--- src/rtl/ps2_scan_rx_pkg.sv ---
// Shared types and constants for the PS/2 scancode receiver.
package ps2_pkg;

   typedef enum logic [1:0] {
      IDLE   = 2'd0,
      DATA   = 2'd1,
      PARITY = 2'd2,
      STOP   = 2'd3
   } ps2_state_t;

   localparam logic [7:0] PS2_EXT = 8'hE0;
   localparam logic [7:0] PS2_REL = 8'hF0;

endpackage

--- src/rtl/ps2_scan_rx_if.sv ---
// Scancode output bundle of the PS/2 receiver: FIFO head handshake plus status.
interface ps2_scan_rx_if #(
   parameter int FIFO_DEPTH = 8
);
   localparam int CW = $clog2(FIFO_DEPTH) + 1;

   // code_data is stable while code_valid=1; the head is consumed on any cycle
   // where code_valid and code_ready are both 1, and code_ready may be held high.
   logic [9:0]    code_data;
   logic          code_valid;
   logic          code_ready;
   logic [CW-1:0] fifo_count;
   logic          parity_err;
   logic          frame_err;
   logic          overflow;

   modport master (
      output code_data, code_valid, fifo_count, parity_err, frame_err, overflow,
      input  code_ready
   );

   modport slave (
      input  code_data, code_valid, fifo_count, parity_err, frame_err, overflow,
      output code_ready
   );

endinterface

--- src/rtl/ps2_scan_rx_fifo.sv ---
// Small synchronous FIFO; the head word is read straight from storage.
module sync_fifo #(
   parameter int WIDTH = 10,
   parameter int DEPTH = 8,
   localparam int AW   = $clog2(DEPTH)
) (
   input  logic             clk,
   input  logic             rst,
   input  logic             push,
   input  logic [WIDTH-1:0] din,
   input  logic             pop,
   output logic [WIDTH-1:0] dout,
   output logic             empty,
   output logic             overflow,
   output logic [AW:0]      count
);

   logic [WIDTH-1:0] mem [DEPTH];
   logic [AW-1:0]    wp, rp;
   logic             full, do_push, do_pop;

   assign empty   = (count == '0);
   assign full    = (count == (AW+1)'(DEPTH));
   assign do_pop  = pop && !empty;
   // A pop in the same cycle frees the slot, so a full FIFO still accepts.
   assign do_push = push && (!full || do_pop);
   assign dout    = mem[rp];

   always_ff @(posedge clk or posedge rst) begin
      if (rst) begin
         for (int i = 0; i < DEPTH; i++) mem[i] <= '0;
         wp       <= '0;
         rp       <= '0;
         count    <= '0;
         overflow <= 1'b0;
      end else begin
         overflow <= push && !do_push;
         if (do_push) begin
            mem[wp] <= din;
            wp      <= wp + 1'b1;
         end
         if (do_pop) rp <= rp + 1'b1;
         if (do_push && !do_pop)      count <= count + 1'b1;
         else if (!do_push && do_pop) count <= count - 1'b1;
      end
   end

endmodule

--- src/rtl/ps2_scan_rx.sv ---
// PS/2 keyboard receiver: synchronise and deglitch the line, deframe bytes,
// fold E0/F0 prefixes into flags and queue the resulting scancodes.
module ps2_scan_rx
   import ps2_pkg::*;
#(
   parameter int FILTER_LEN  = 4,
   parameter int TIMEOUT_CYC = 20000,
   parameter int FIFO_DEPTH  = 8
) (
   input  logic         clk,
   input  logic         rst,
   input  logic         ps2_clk,
   input  logic         ps2_data,
   ps2_scan_rx_if.master bus,
   output ps2_state_t   state
);

   logic       clk_s1, clk_s2, dat_s1, dat_s2;
   logic       filt_clk, fall, bit_s;
   logic [3:0] fcnt;

   always_ff @(posedge clk or posedge rst) begin
      if (rst) begin
         clk_s1   <= 1'b1;
         clk_s2   <= 1'b1;
         dat_s1   <= 1'b1;
         dat_s2   <= 1'b1;
         filt_clk <= 1'b1;
         fcnt     <= '0;
         fall     <= 1'b0;
         bit_s    <= 1'b1;
      end else begin
         clk_s1 <= ps2_clk;
         clk_s2 <= clk_s1;
         dat_s1 <= ps2_data;
         dat_s2 <= dat_s1;
         fall   <= 1'b0;
         if (clk_s2 != filt_clk) begin
            if (fcnt == 4'(FILTER_LEN - 1)) begin
               filt_clk <= clk_s2;
               fcnt     <= '0;
               fall     <= !clk_s2;
               if (!clk_s2) bit_s <= dat_s2;
            end else begin
               fcnt <= fcnt + 1'b1;
            end
         end else begin
            fcnt <= '0;
         end
      end
   end

   logic [2:0] bcnt;
   logic [15:0] tcnt;
   logic [7:0] shreg;
   logic       par, ext, rel, push, parity_err, frame_err;
   logic [9:0] push_code;

   always_ff @(posedge clk or posedge rst) begin
      if (rst) begin
         state      <= IDLE;
         bcnt       <= '0;
         tcnt       <= '0;
         shreg      <= '0;
         par        <= 1'b0;
         ext        <= 1'b0;
         rel        <= 1'b0;
         push       <= 1'b0;
         push_code  <= '0;
         parity_err <= 1'b0;
         frame_err  <= 1'b0;
      end else begin
         push       <= 1'b0;
         parity_err <= 1'b0;
         frame_err  <= 1'b0;
         if (state == IDLE || fall) tcnt <= '0;
         else                       tcnt <= tcnt + 1'b1;

         if (state != IDLE && !fall && tcnt == 16'(TIMEOUT_CYC - 1)) begin
            state     <= IDLE;
            frame_err <= 1'b1;
            ext       <= 1'b0;
            rel       <= 1'b0;
         end else if (fall) begin
            case (state)
               IDLE: begin
                  if (!bit_s) begin
                     state <= DATA;
                     bcnt  <= '0;
                  end
               end
               DATA: begin
                  shreg <= {bit_s, shreg[7:1]};
                  bcnt  <= bcnt + 1'b1;
                  if (bcnt == 3'd7) state <= PARITY;
               end
               PARITY: begin
                  par   <= bit_s;
                  state <= STOP;
               end
               STOP: begin
                  state <= IDLE;
                  // Parity takes precedence when parity and stop are both bad.
                  if (!(^shreg ^ par)) begin
                     parity_err <= 1'b1;
                     ext        <= 1'b0;
                     rel        <= 1'b0;
                  end else if (!bit_s) begin
                     frame_err <= 1'b1;
                     ext       <= 1'b0;
                     rel       <= 1'b0;
                  end else if (shreg == PS2_EXT) begin
                     ext <= 1'b1;
                  end else if (shreg == PS2_REL) begin
                     rel <= 1'b1;
                  end else begin
                     push      <= 1'b1;
                     push_code <= {ext, rel, shreg};
                     ext       <= 1'b0;
                     rel       <= 1'b0;
                  end
               end
               default: state <= IDLE;
            endcase
         end
      end
   end

   logic fifo_empty;

   sync_fifo #(.WIDTH(10), .DEPTH(FIFO_DEPTH)) u_fifo (
      .clk      (clk),
      .rst      (rst),
      .push     (push),
      .din      (push_code),
      .pop      (bus.code_ready),
      .dout     (bus.code_data),
      .empty    (fifo_empty),
      .overflow (bus.overflow),
      .count    (bus.fifo_count)
   );

   assign bus.code_valid = !fifo_empty;
   assign bus.parity_err = parity_err;
   assign bus.frame_err  = frame_err;

endmodule

--- src/flat_wrapper.sv ---
// flat-port wrapper written by rule: the top's interface ports become plain ports
module ps2_scan_rx_flat import ps2_pkg::*;
#(
   parameter int FILTER_LEN  = 4,
   parameter int TIMEOUT_CYC = 20000,
   parameter int FIFO_DEPTH  = 8
)
  (clk, rst, ps2_clk, ps2_data, state, bus_code_data, bus_code_valid, bus_fifo_count, bus_parity_err, bus_frame_err, bus_overflow, bus_code_ready);
  ps2_scan_rx_if #(.FIFO_DEPTH(FIFO_DEPTH)) bus_i ();
  input  logic clk;
  input  logic rst;
  input  logic ps2_clk;
  input  logic ps2_data;
  output ps2_state_t state;
  output wire logic [$bits(bus_i.code_data)-1:0] bus_code_data;
  output wire logic [$bits(bus_i.code_valid)-1:0] bus_code_valid;
  output wire logic [$bits(bus_i.fifo_count)-1:0] bus_fifo_count;
  output wire logic [$bits(bus_i.parity_err)-1:0] bus_parity_err;
  output wire logic [$bits(bus_i.frame_err)-1:0] bus_frame_err;
  output wire logic [$bits(bus_i.overflow)-1:0] bus_overflow;
  input wire logic [$bits(bus_i.code_ready)-1:0] bus_code_ready;
  assign bus_code_data = bus_i.code_data;
  assign bus_code_valid = bus_i.code_valid;
  assign bus_fifo_count = bus_i.fifo_count;
  assign bus_parity_err = bus_i.parity_err;
  assign bus_frame_err = bus_i.frame_err;
  assign bus_overflow = bus_i.overflow;
  assign bus_i.code_ready = bus_code_ready;
  ps2_scan_rx #(.FILTER_LEN(FILTER_LEN), .TIMEOUT_CYC(TIMEOUT_CYC), .FIFO_DEPTH(FIFO_DEPTH)) u_core (.clk(clk), .rst(rst), .ps2_clk(ps2_clk), .ps2_data(ps2_data), .bus(bus_i), .state(state));
endmodule
--- config.mk ---
export PLATFORM = asap7
export DESIGN_NAME = ps2_scan_rx_flat
export DESIGN_NICKNAME = d
export VERILOG_FILES = /design/src/rtl/ps2_scan_rx_pkg.sv /design/src/rtl/ps2_scan_rx_if.sv /design/src/rtl/ps2_scan_rx_fifo.sv /design/src/rtl/ps2_scan_rx.sv /design/src/flat_wrapper.sv
export SDC_FILE = /design/constraint.sdc
export NUM_CORES = 1
export LEC_CHECK = 0
export CELL_PAD_IN_SITES_DETAIL_PLACEMENT = 1
export CELL_PAD_IN_SITES_GLOBAL_PLACEMENT = 1
export CORE_UTILIZATION = 52
export CORNER = BC
export CTS_CLUSTER_SIZE = 10
export DETAILED_ROUTE_END_ITERATION = 6
export DONT_BUFFER_PORTS = 1
export GPL_TIMING_DRIVEN = 0
export HOLD_SLACK_MARGIN = 5.0
export PLACE_DENSITY = 0.84
export SYNTH_ARGS = -nofsm -noshare
export SYNTH_HDL_FRONTEND = slang
export SYNTH_SLANG_ARGS = --single-unit
--- constraint.sdc ---
# times in ps, capacitances in fF
create_clock -name clk -period 450 [get_ports clk]
set_input_delay 22.5 -clock clk [delete_from_list [all_inputs] [get_ports clk]]
set_output_delay 22.5 -clock clk [all_outputs]
set_load 2 [all_outputs]
* After elaboration in Yosys (flattened, before gate mapping)
Cells that the tools add are included.
** Word-level totals
- Register bits after elaboration :: 147
- Word-level logic and storage cells :: 146
** Cells by class
- Reduce and logical (&&, ||, !) cells :: 33
- $add $sub $neg :: 7
- Bitwise gates (word level) :: 7
- Equal/unequal tests :: 15
- $lt $le $gt $ge :: 3
- Muxes and demuxes :: 50
** Operator list (count)
- 80-bit bitwise mux :: 1
- 1-bit 2-to-1 mux :: 32
- 10-bit binary-select mux with 3-bit select :: 1
- 10-bit demux with 3-bit select :: 1
- 10-bit 2-to-1 mux :: 3
- 3-bit AND reduction :: 6
- 16-bit by 1-bit adder with 16-bit output, second input constant :: 1
- 16-bit by 15-bit equality test with 1-bit output, second input constant :: 1
- 8-bit equality test, second input constant :: 2
- 16-bit 2-to-1 mux :: 1
- 4-bit 2-to-1 mux :: 4
- 2-bit nonzero test :: 5
- 3-bit by 1-bit adder with 3-bit output, second input constant :: 3
- 4-bit by 1-bit adder with 4-bit output, second input constant :: 2
- 4-bit >= comparator, second input constant :: 2
- 1-bit logical AND :: 8
- 2-bit 2-to-1 mux :: 4
- 3-bit NOT with 4-bit output :: 2
- 2-bit case mux with 4 select lines :: 1
- 8-bit XOR reduction :: 1
- 7-bit AND reduction :: 1
- 1-bit logical NOT :: 6
- 3-bit case mux with 2 select lines :: 1
- 5-bit != test, second input constant :: 1
- other kinds (20) :: 25

* Logic depth before layout (Yosys ltp)
Gate-level depths: netlist of the first run.
- Depth after elaboration :: 9
- Mapped depth :: 8
- Gate-level depth less buffers :: 6

* Cells and area by module
Synthesis of the first run repeated with hierarchy kept, for this count alone.
** Unflattened totals
- Cells, all modules :: 786
- Area total of the unflattened synthesis :: 114.045 um2
** Modules (own cells, without submodules)
- sync_fifo :: cells each 535, area each 75.131 um2, times used 1, sequential area each 34.496 um2
- ps2_scan_rx :: cells each 251, area each 38.914 um2, times used 1, sequential area each 21.228 um2

* Worst setup path before layout of the first run
No wires, ideal clock.
- Kind :: reg-to-reg
- Start :: register u_core.tcnt[0]
- End :: register u_core.tcnt[15]
- Arrival :: 225.7 ps
- Path slack :: 209.5 ps
- Cell stages (with the launch flop) :: 7
- Period minus slack after synthesis :: 240.5 ps
- Setup time :: 14.8 ps
- Path through :: DFFASRHQNx1 OR5x2 OR5x1 OR3x2 OR2x6 OAI21x1 AND3x2
** On the way
- Longest elaborated chain between the ends :: 2
** Ends and longest elaborated chain
- from (decl) :: RTL line ps2_scan_rx.sv:54 : logic [15:0] tcnt;
- from (signal assigned) :: RTL line ps2_scan_rx.sv:77 : else tcnt <= tcnt + 1'b1;
- 16-bit by 1-bit adder with 16-bit output :: RTL line ps2_scan_rx.sv:77
- 16-bit 2-to-1 mux :: RTL line ps2_scan_rx.sv:76 : if (state == IDLE || fall) tcnt <= '0;
No other way between the ends.
A chain may end at the register's enable or synchronous reset.

* Worst setup path in the final report of the first run
- Start :: register u_core.u_fifo.rp[1]
- End :: output bus_code_data[5]
** On the way
- Longest elaborated chain between the ends :: 4
** Ends and longest elaborated chain
- from (decl) :: RTL line ps2_scan_rx_fifo.sv:19 : logic [AW-1:0] wp, rp;
- from (signal assigned) :: RTL line ps2_scan_rx_fifo.sv:42 : if (do_pop) rp <= rp + 1'b1;
- 3-bit NOT with 4-bit output (not written as such) :: RTL line ps2_scan_rx_fifo.sv:27 : assign dout = mem[rp];
- 10-bit binary-select mux with 3-bit select :: RTL line ps2_scan_rx_fifo.sv:27
- 10-bit 2-to-1 mux (not written as such) (2 in series) :: RTL line ps2_scan_rx_fifo.sv:27
- to (decl) :: RTL line flat_wrapper.sv:15 : output wire logic [$bits(bus_i.code_data)-1:0] bus_code_data;
No other way between the ends. The select of a mux whose other input is x is not followed.

==> results of run 1 <==
[kinds of logic after synthesis]
group | share of synthesized area [%]
compound gates | 19.6
flops | 50.5
buf+inv | 6.21
xor+xnor | 2.76
other cells | 0.0396
simple gates | 20.9
[what timing repair did]
| action | in CTS | in global routing |
|---|---|---|
| setup endpoints to repair | 0 | 0 |
| hold buffers | 22 | 0 |
| endpoints found under the hold margin | 56 | 0 |
[Yosys cell counts]
| cell type | n | share of area, % |
|---|---|---|
| OR3x1 | 28 | 2.2 |
| BUFx2 | 55 | 3.6 |
| INVx1 | 65 | 2.6 |
| OA21x2 | 51 | 4.7 |
| OAI22x1 | 1 | 0.13 |
| OA211x2 | 34 | 3.6 |
| AOI21x1 | 68 | 7.2 |
| OR2x2 | 16 | 1.3 |
| AO21x1 | 22 | 1.7 |
| NAND3x1 | 1 | 0.15 |
| XNOR2x2 | 14 | 2.0 |
| OR3x2 | 1 | 0.092 |
| TIEHIx1 | 1 | 0.040 |
| AND2x2 | 65 | 5.1 |
| DFFASRHQNx1 | 147 | 50 |
| AND3x2 | 1 | 0.092 |
| OAI21x1 | 21 | 2.2 |
| OR5x2 | 1 | 0.12 |
| OR5x1 | 1 | 0.11 |
| OR2x6 | 1 | 0.16 |
| AND3x1 | 25 | 2.0 |
| NOR2x1 | 9 | 0.71 |
| AND4x1 | 22 | 2.0 |
| NAND2x1 | 82 | 6.5 |
| OR4x1 | 4 | 0.37 |
| XOR2x2 | 5 | 0.73 |
[final timing paths]
check | cells past startpoint | from | to
setup / recovery | 6 | u_core.u_fifo.rp[1]$_DFFE_PP0P_ | bus_code_data[5]
hold / removal | 6 | rst | u_core.u_fifo.overflow$_DFF_PP0_
setup reg to reg | 8 | u_core.u_fifo.count[3]$_DFFE_PP0P_ | u_core.u_fifo.mem[69]$_DFFE_PP0P_
hold reg to reg | 1 | u_core.clk_s1$_DFF_PP1_ | u_core.clk_s2$_DFF_PP1_
max in group asynchronous | 5 | rst | u_core.clk_s2$_DFF_PP1_
min in group clk | 5 | bus_code_ready | u_core.u_fifo.count[2]$_DFFE_PP0P_
[final cells by class]
| type | count | area, µm² |
|---|---|---|
| Clock inverter | 12 | 1.56 |
| Sequential cell | 147 | 55.7 |
| Clock buffer | 20 | 4.01 |
| Tap cell | 106 | 3.09 |
| Inverter | 65 | 2.87 |
| Multi-Input combinational cell | 473 | 47.8 |
| Buffer | 55 | 4.01 |
| Fill cell | 1462 | 80.1 |
| Tie cell | 147 | 6.43 |
| Timing Repair Buffer | 24 | 2.25 |
[report_power, final]
group | switching (µW) | internal [µW]
clock | 216 | 267
combinational | 330 | 284
sequential | 39.5 | 400
[registers in the layout (all words and copies together), names as in the netlist, 2 cells and up]
register             flops
u_core.fcnt              4
u_core.tcnt             16
u_core.push_code        10
u_core.u_fifo.wp         3
u_core.u_fifo.count      4
u_core.bcnt              3
u_core.shreg             8
u_core.u_fifo.mem       80
u_core.state             2
u_core.u_fifo.rp         3
[worst max-delay path, cell delays in order (launching register included)]
cell and delay [ps]:
DFFASRHQNx1 54, INVx1 15, BUFx2 25, BUFx2 33
OAI21x1 19, AO21x1 19, OA21x2 19
[metrics by stage]
step                      util [%]  setup slack (ps)  total power (µW)  instance area (µm²)
after floorplan                  -              39.8               981                  117
after global placement        57.7             -40.7              1050                  120
after detailed placement      58.0               199              1050                  121
after CTS                     61.5               178              1540                  128
after global routing          61.5               167              1580                  128
final                         61.5               176              1540                  128
[metal layers]
| metal | global-route usage [%] | wire [µm] | vias up |
|---|---|---|---|
| M1 | - | - | 2690 |
| M2 | 24.2 | 841 | 4319 |
| M3 | 22.4 | 1270 | 375 |
| M4 | 1.86 | 174 | 27 |
| M5 | 2.16 | 32 | 0 |
| M6 | 0 | 0 | 0 |
| M7 | 0 | 0 | - |
==> impl_summary.md, run 1 <==
Run status
The run finished with clean final reports.

Setup path
The kind of capture point of the worst setup path is a primary output. The worst register-to-register path has a setup slack of 195 ps. For the worst setup path, the data arrival time is 251 ps. Of all nets on the critical path, the largest fanout is 10. The worst path required time is 428 ps. The startpoint-to-endpoint class of the critical path is reg -> out. The type of element launching the critical path is a register.

CTS
The deepest clock path buffer count is 2. The worst-skew pair later-pin latency is 62 ps. The clock edge transition at the registers on the reported setup and hold paths is 12 ps. The number of cells upsized or downsized after cts is 0. The tree is rooted in a BUFx4.

Post-CTS timing repair inserted 0 buffers for setup. The H-tree generated during clock tree synthesis spans 4 levels. The number of clock sinks seen by CTS is 147.

TritonCTS built the clock tree. The number of buffers created by CTS is 17.

Timing
Derived from the worst setup path, the maximum achievable clock frequency is 3.65 GHz. The hold violation count in the final report is 0. Setup repair after global routing left no endpoint under its margin. Headroom to the max-slew limit came out at 47.0%. The setup skew after layout is 4.04 ps. Counting I/O delays and the setup requirement, the final critical path takes 274 ps. The max-slew violation count is 0.

The share of the cycle needed by the critical path after routing is 60.8%. Adding up every negative setup slack in the final design gives 0 ps. The final number of setup-violating endpoints is 0.

The pin slew with the least headroom to its limit is 169 ps. The worst hold slack across all endpoints is 13.1 ps.

Die
Measured along the x axis, the die boundary spans 16.6 µm. The initial utilization of the core area, before any placement, comes to 53.1%. The core region is 208 µm². 25 I/O pins were placed.

The area of the die is 275 µm². From bottom edge to top edge, the die measures 16.6 µm. The initialized floorplan defines 53 standard-cell rows.

Flow run
The total of max-cap violations is 0.

Placement
The final weighted congestion in routability-driven placement is 0.570. The total placed cells including tap cells is 995. The count of input and output buffers is 0. Detailed placement ended at an HPWL of 1650 µm.

Synthesis
The number of different library cells in the post-synthesis netlist is 26. The post-synthesis cell area is 110 µm². Synthesis handed over a netlist of 741 instances. The number of warnings printed during yosys synthesis is 1. The synthesized design contains 147 register bits. In this run the mean area of a mapped cell was 0.149 µm².

The share of the Yosys chip area taken by registers is 50.5%.

Routing
Detailed routing inserted a total of 7411 vias. The remaining number of nets flagged by the antenna check after routing is 0. In the routed design, unresolved DRC markers number 0. The average via count per standard cell is 7.06. Wires add up to 2310 µm. After detailed routing, the average wire length per cell comes to 2.21 µm. The number of DRC violations after detailed-routing iteration 0 is 152. The first detailed-routing pass took 4 iterations.

Cells and area
The area growth from synthesis to layout is 15.7%. In the final layout, the share of cells above drive strength 1 is 31.9%. The count of antenna diodes in the layout is 0. Leaving out fill and tap cells, the most frequent cells in the layout are DFFASRHQNx1, TIEHIx1, NAND2x1, BUFx2, AOI21x1. The final standard cell count with taps included and fillers excluded is 1049. In the final design database the tool counted 935 nets.

Global route
For this run the aggregate overflow at the end of global routing stands at 0. The via count of the first global-routing pass is 6902. The first global-routing pass estimated 3680 µm of wire. The overall global routing resource usage is 10.4%. The maximum number of pins on one net before global-route repair is 55.

Power
The largest voltage drop on the vdd net is 3.76 mV. The reported leakage power is 0.0710 µW. The power density over cell area is 12000 nW/µm².

Min path
In this run the worst hold path is classified as in -> async.
Note: power is estimated with default switching activity, not from simulation.
==> run 2, diff against run 1 <==
- clock period: 450 -> 280 ps (I/O delays scaled with it)
==> run 2 against run 1 <==
Wire length up 0.48%. Largest cell class unchanged. Non-clock buffer count down 1. Clock skew up 1.3 ps. Final area down 0.46%. Register-to-register slack worse by 170 ps.
==> impl_summary.md, run 2 (synthesis gave the netlist of run 1 again) <==
Power
The reported leakage power is 0.0709 µW (-0.18%). The largest voltage drop on the vdd net is 6.12 mV (+63%). The power density over cell area is 19300 nW/µm² (+61%).

Setup path
The largest fanout on the critical path is 10 (unchanged). The type of element launching the critical path is a register. The worst path required time is 266 ps (-161 ps). The kind of capture point of the worst setup path is a primary output. The endpoint arrival time on the critical path is 250 ps (about the same). The startpoint-to-endpoint class of the critical path is reg -> out.

Global route
The via count of the first global-routing pass is 7134 (+3.4%). The overall global routing resource usage is 10.5% (+0.13 points). The maximum number of pins on one net before global-route repair was 64 (+16%).

The total grt overflow is 0 (unchanged). The global-route wire length before repair was 3740 µm (+1.7%).

Routing
The post-route DRC violation count came to 0 (unchanged). The per-cell routed wire length came to 2.22 µm (+0.67%). The number of detailed-route iterations in the first pass is 5 (+1). The total routed wirelength came to 2330 µm (+0.48%).

The average via count per standard cell is 7.14 (+1.1%). The total number of vias was 7478 (+0.90%). The number of DRC violations after detailed-routing iteration 0 is 202 (+33%). The remaining number of nets flagged by the antenna check after routing is 0 (unchanged).

CTS
The number of buffers created by CTS is 17 (unchanged). The number of clock sinks seen by CTS is 147 (unchanged). The deepest clock path buffer count is 2 (unchanged). The clock edge transition at the registers on the reported setup and hold paths is 13 ps (about the same). The H-tree depth is 4 (unchanged). The number of cells upsized or downsized after cts is 0 (unchanged).

The TritonCTS clock tree is built. The worst-skew pair later-pin latency is 64 ps (+2 ps). The number of buffers added to fix hold violations after cts is 21 (-4.5%).

The number of buffers added for setup after CTS is 0 (unchanged). The root buffer cell chosen for the clock tree is BUFx4.

Die
The starting density of the core is 53.1% (unchanged). The height of the die is 16.6 µm (unchanged). The I/O pin count is 25 (unchanged). The area of the die is 275 µm² (unchanged).

The number of placement rows was 53 (unchanged). The overall die width is 16.6 µm (unchanged). The core outline area is 208 µm² (unchanged).

Placement
The final weighted congestion in routability-driven placement came to 0.568 (-0.49%). The count of input and output buffers is 0 (unchanged). The HPWL after detailed placement is 1670 µm (+1.0%).

Cells and area
The layout net count is 934 (-0.11%). The register with the highest flop count is u_core.u_fifo.mem. The count of antenna diodes in the layout came to 0 (unchanged). The largest registers in the layout are u_core.u_fifo.mem (80), u_core.tcnt (16), u_core.push_code (10). The flip-flop count of the largest register, all copies and words added is 80 (unchanged). In the layout the commonest cells are DFFASRHQNx1, TIEHIx1, NAND2x1, BUFx2, AOI21x1. The share of layout cells above drive strength 1 is 31.8% (-0.14 points). The relative area change from synthesis to final layout is 15.2%.

Timing
The hold violation count in the final report is 0 (unchanged). The post-layout minimum cycle time is 264 ps. The final number of setup-violating endpoints is 0 (unchanged).

For this run, the top clock speed supported by timing is 3.79 GHz. The pin slew with the least headroom to its limit came to 142 ps (-27.1 ps). The total negative slack for setup checks is 0 ps (unchanged). Setup repair after global routing left no endpoint under its margin. The relative slew slack came to 55.5% (+8.5 points). The worst hold slack across all endpoints is 7.64 ps (-5.48 ps). The setup skew after layout is 5.36 ps (+1.32 ps). The max-slew violation count is 0 (unchanged). The share of the cycle needed by the critical path after routing is 94.3%.

Flow run
The total of max-cap violations is 0 (unchanged).

Run status
The run finished with clean final reports.

Min path
The kind of path behind the tightest hold check is in -> reg.
==> run 2: changes by cell type in the layout (fill, tap and decap cells not counted) <==
cell          change
BUFx8             +1
BUFx2             -1
INVx5             -1
INVx4             -1
INVx3             +2
CKINVDCx5p33      -2
==> run 2: layout make-up <==
class | instances | area (µm²)
fillers | 1477 | 80.7
flip-flops and latches | 147 | 55.7
multi-input cells | 473 | 47.8
tie cells | 147 | 6.43
clock buffers | 21 | 4.18
plain buffers | 55 | 4.01
well taps | 106 | 3.09
inverters | 65 | 2.87
repair buffers | 23 | 2.17
clock inverters | 10 | 0.875
==> run 2: worst max-delay path, cell delays in order, from the launching register on <==
cell and delay [ps]:
DFFASRHQNx1 54, INVx1 14, BUFx2 24, BUFx2 33, OAI21x1 19, AO21x1 19
OA21x2 19
==> run 2: routing by layer <==
metal | vias up | global-route usage [%] | wire, µm
M1 | 2687 | - | -
M2 | 4355 | 24.1 | 827
M3 | 401 | 22.9 | 1270
M4 | 35 | 2.19 | 190
M5 | 0 | 2.04 | 35
M6 | 0 | 0 | 0
M7 | - | 0 | 0
==> run 2: power breakdown <==
group,total [µW],switching (µW),internal [µW]
logic,987,530,456
registers,706,63.3,642
clock network,767,329,438
==> run 2: path summary, 6_finish.rpt <==
| kind | depth (start not counted) | slack (ps) | startpoint | endpoint |
|---|---|---|---|---|
| max | 6 | 16 | u_core.u_fifo.rp[1]$_DFFE_PP0P_ | bus_code_data[7] |
| min | 6 | 8 | bus_code_ready | u_core.u_fifo.count[3]$_DFFE_PP0P_ |
| max reg2reg | 6 | 23 | u_core.tcnt[0]$_DFF_PP0_ | u_core.tcnt[15]$_DFF_PP0_ |
| min reg2reg | 1 | 32 | u_core.dat_s1$_DFF_PP1_ | u_core.dat_s2$_DFF_PP1_ |
| max in group asynchronous | 7 | 155 | rst | u_core.u_fifo.mem[75]$_DFFE_PP0P_ |
| min in group asynchronous | 5 | 13 | rst | u_core.u_fifo.count[2]$_DFFE_PP0P_ |
==> run 2: metrics by stage <==
step	util (%)	worst slack, ps	power, µW	instance area (µm²)	instances
3_5_place_dp	58.0	29.0	1700	121	995
5_1_grt	61.2	5.68	2530	127	1047
2_1_floorplan	-	39.5	1570	117	887
3_3_place_gp	57.7	27.4	1680	120	993
4_1_cts	61.2	17.5	2460	127	1047
6_report	61.2	15.9	2460	127	1047
==> run 3, diff against run 2 <==
- CTS_BUF_LIST: unset -> BUFx16f_ASAP7_75t_R
==> run 3 against run 2 <==
Global-route usage shrank 0.12 points. Clock skew shrank 0.63 ps. Critical endpoint is now u_core.tcnt[15]$_DFF_PP0_. Maximum frequency up 2.0%.
==> impl_summary.md, run 3 (synthesis gave the netlist of run 1 again) <==
Placement
The setup slack after placement is 29.0 ps (unchanged). The HPWL after detailed placement is 1670 µm (unchanged). The count of input and output buffers is 0 (unchanged). The final weighted congestion in routability-driven placement is 0.568 (unchanged).

Run status
The flow ran to the end, and the final reports show no timing, DRC or antenna violations.

Setup path
STA classifies the critical path startpoint as a register. The depth of the worst register-to-register path is 6 (unchanged). The endpoint arrival time on the critical path is 289 ps (+39 ps). The worst path required time is 310 ps (+44 ps). The startpoint-to-endpoint class of the critical path is reg -> reg. STA classifies the critical path endpoint as a register. The largest fanout on the critical path came to 6 (-4).

Die
The height of the die is 16.6 µm (unchanged). The overall die width was 16.6 µm (unchanged). The area of the die was 275 µm² (unchanged).

The I/O pin count came to 25 (unchanged). The core outline area is 208 µm² (unchanged). The number of placement rows was 53 (unchanged). The starting density of the core is 53.1% (unchanged).

Cells and area
The flip-flop count of the largest register, all copies and words added came to 80 (unchanged). The layout net count is 930 (-0.43%). The final core utilization came to 61.8% (+0.58 points). u_core.u_fifo.mem holds more flip-flops than any other register.

The area growth from synthesis to layout is 16.3%. The count of antenna diodes in the layout is 0 (unchanged). The largest registers in the layout are u_core.u_fifo.mem (80), u_core.tcnt (16), u_core.push_code (10). The share of layout cells above drive strength 1 is 31.5% (-0.29 points). Leaving out fill and tap cells, the most frequent cells in the layout are DFFASRHQNx1, TIEHIx1, NAND2x1, BUFx2, AOI21x1.

The filler cell count is 1442 (-2.4%).

Routing
The number of detailed-route iterations in the first pass was 4 (-1). The average via count per standard cell is 7.11 (-0.46%). The number of DRC violations after detailed-routing iteration 0 was 228 (+13%). The remaining number of nets flagged by the antenna check after routing is 0 (unchanged). The total routed wirelength came to 2310 µm (-0.82%). The per-cell routed wire length is 2.21 µm (-0.44%).

The post-route DRC violation count came to 0 (unchanged). The M3 wire length is 1240 µm (-2.1%). The wire length on M2 came to 844 µm (+2.1%). The total number of vias came to 7415 (-0.84%).

The length of routed M4 wiring came to 179 µm (-5.8%).

Timing
The hold violation count in the final report is 0 (unchanged). The max-slew violation count is 0 (unchanged). Setup repair after global routing left no endpoint under its margin. The maximum achievable frequency is 3.86 GHz (+2.0%).

The relative slew slack is 63.2% (+7.7 points). The final number of setup-violating endpoints is 0 (unchanged). The total negative slack for setup checks was 0 ps (unchanged).

The pin slew with the least headroom to its limit is 118 ps (-24.7 ps). The final setup slack of the worst path is 21.0 ps (+5.11 ps). The share of the cycle needed by the critical path after routing is 92.5% (-1.8 points). The post-layout minimum cycle time is 259 ps (-5.11 ps).

The setup skew after layout is 4.73 ps (-0.633 ps).

CTS
The H-tree depth is 4 (unchanged). The deepest clock path buffer count was 2 (unchanged). The number of buffers added for setup after CTS is 0 (unchanged). The clock edge transition at the registers on the reported setup and hold paths is 9 ps (-3 ps). The worst-skew pair later-pin latency came to 47 ps (-17 ps).

The clock root buffer is BUFx16f. The number of buffers created by CTS is 17 (unchanged). The number of clock sinks seen by CTS is 147 (unchanged). The TritonCTS clock tree is built. The number of cells upsized or downsized after cts is 0 (unchanged). The number of buffers added to fix hold violations after cts was 17 (-19%).

Global route
The total grt overflow is 0 (unchanged). The via count of the first global-routing pass is 7100 (-0.48%). The global-route wire length before repair is 3710 µm (-0.88%).

The maximum number of pins on one net before global-route repair came to 64 (unchanged). The overall global routing resource usage was 10.4% (-0.12 points).

Power
The power density over cell area came to 20600 nW/µm² (+6.4%). The reported leakage power is 0.0724 µW (+2.1%). The largest voltage drop on the vdd net is 8.29 mV (+36%).

Flow run
The total of max-cap violations is 0 (unchanged).

Min path
The kind of path behind the tightest hold check is in -> async.
==> run 3: routing by layer <==
layer	track usage (%)	share of wire, %	vias up
M2	23.9	37	4319
M6	0	0	0
M4	2.07	7.8	32
M7	0	0	-
M1	-	-	2679
M5	1.94	1.6	0
M3	22.7	54	385
==> run 3: report_power, final <==
part,internal [µW],switching (µW)
logic,455,527
clock network,578,374
registers,645,63.4
total,1680,964
==> run 3: path summary, 6_finish.rpt <==
check / to / startpoint / slack (ps)
max in group asynchronous: u_core.dat_s2$_DFF_PP1_ / rst / 187
max: u_core.tcnt[15]$_DFF_PP0_ / u_core.tcnt[0]$_DFF_PP0_ / 21
max reg2reg: u_core.tcnt[15]$_DFF_PP0_ / u_core.tcnt[0]$_DFF_PP0_ / 21
min in group clk: u_core.u_fifo.count[3]$_DFFE_PP0P_ / bus_code_ready / 12
min reg2reg: u_core.dat_s2$_DFF_PP1_ / u_core.dat_s1$_DFF_PP1_ / 32
min: u_core.u_fifo.mem[12]$_DFFE_PP0P_ / rst / 9
==> run 3: critical path: stages (launching register included) <==
cell,delay (ps)
DFFASRHQNx1,54
OR5x2,51
OR5x1,48
OR3x2,32
OR2x6,22
OAI21x1,10
AND3x2,22
==> run 3: layout make-up <==
cell class                 count  area (µm²)  area share [%]
inverter                      65        2.87            2.24
buffer                        55        4.01            3.12
timing repair buffer          19        1.88            1.47
sequential                   147        55.7            43.4
clock inverter                14        1.11           0.863
clock buffer                  17        5.45            4.25
tie                          147        6.43            5.01
multi-input combinational    473        47.8            37.2
tap                          106        3.09            2.41
==> run 3: through the flow <==
| stage | std cells | hold slack, ps | area (µm²) | power [µW] |
|---|---|---|---|---|
| after floorplan | 887 | 4.03 | 117 | 1570 |
| after global routing | 1043 | 10.8 | 128 | 2720 |
| after CTS | 1043 | 6.45 | 128 | 2650 |
| after detailed placement | 995 | 4.08 | 121 | 1700 |
| after global placement | 993 | 4.08 | 120 | 1680 |
| final | 1043 | 9.42 | 128 | 2640 |
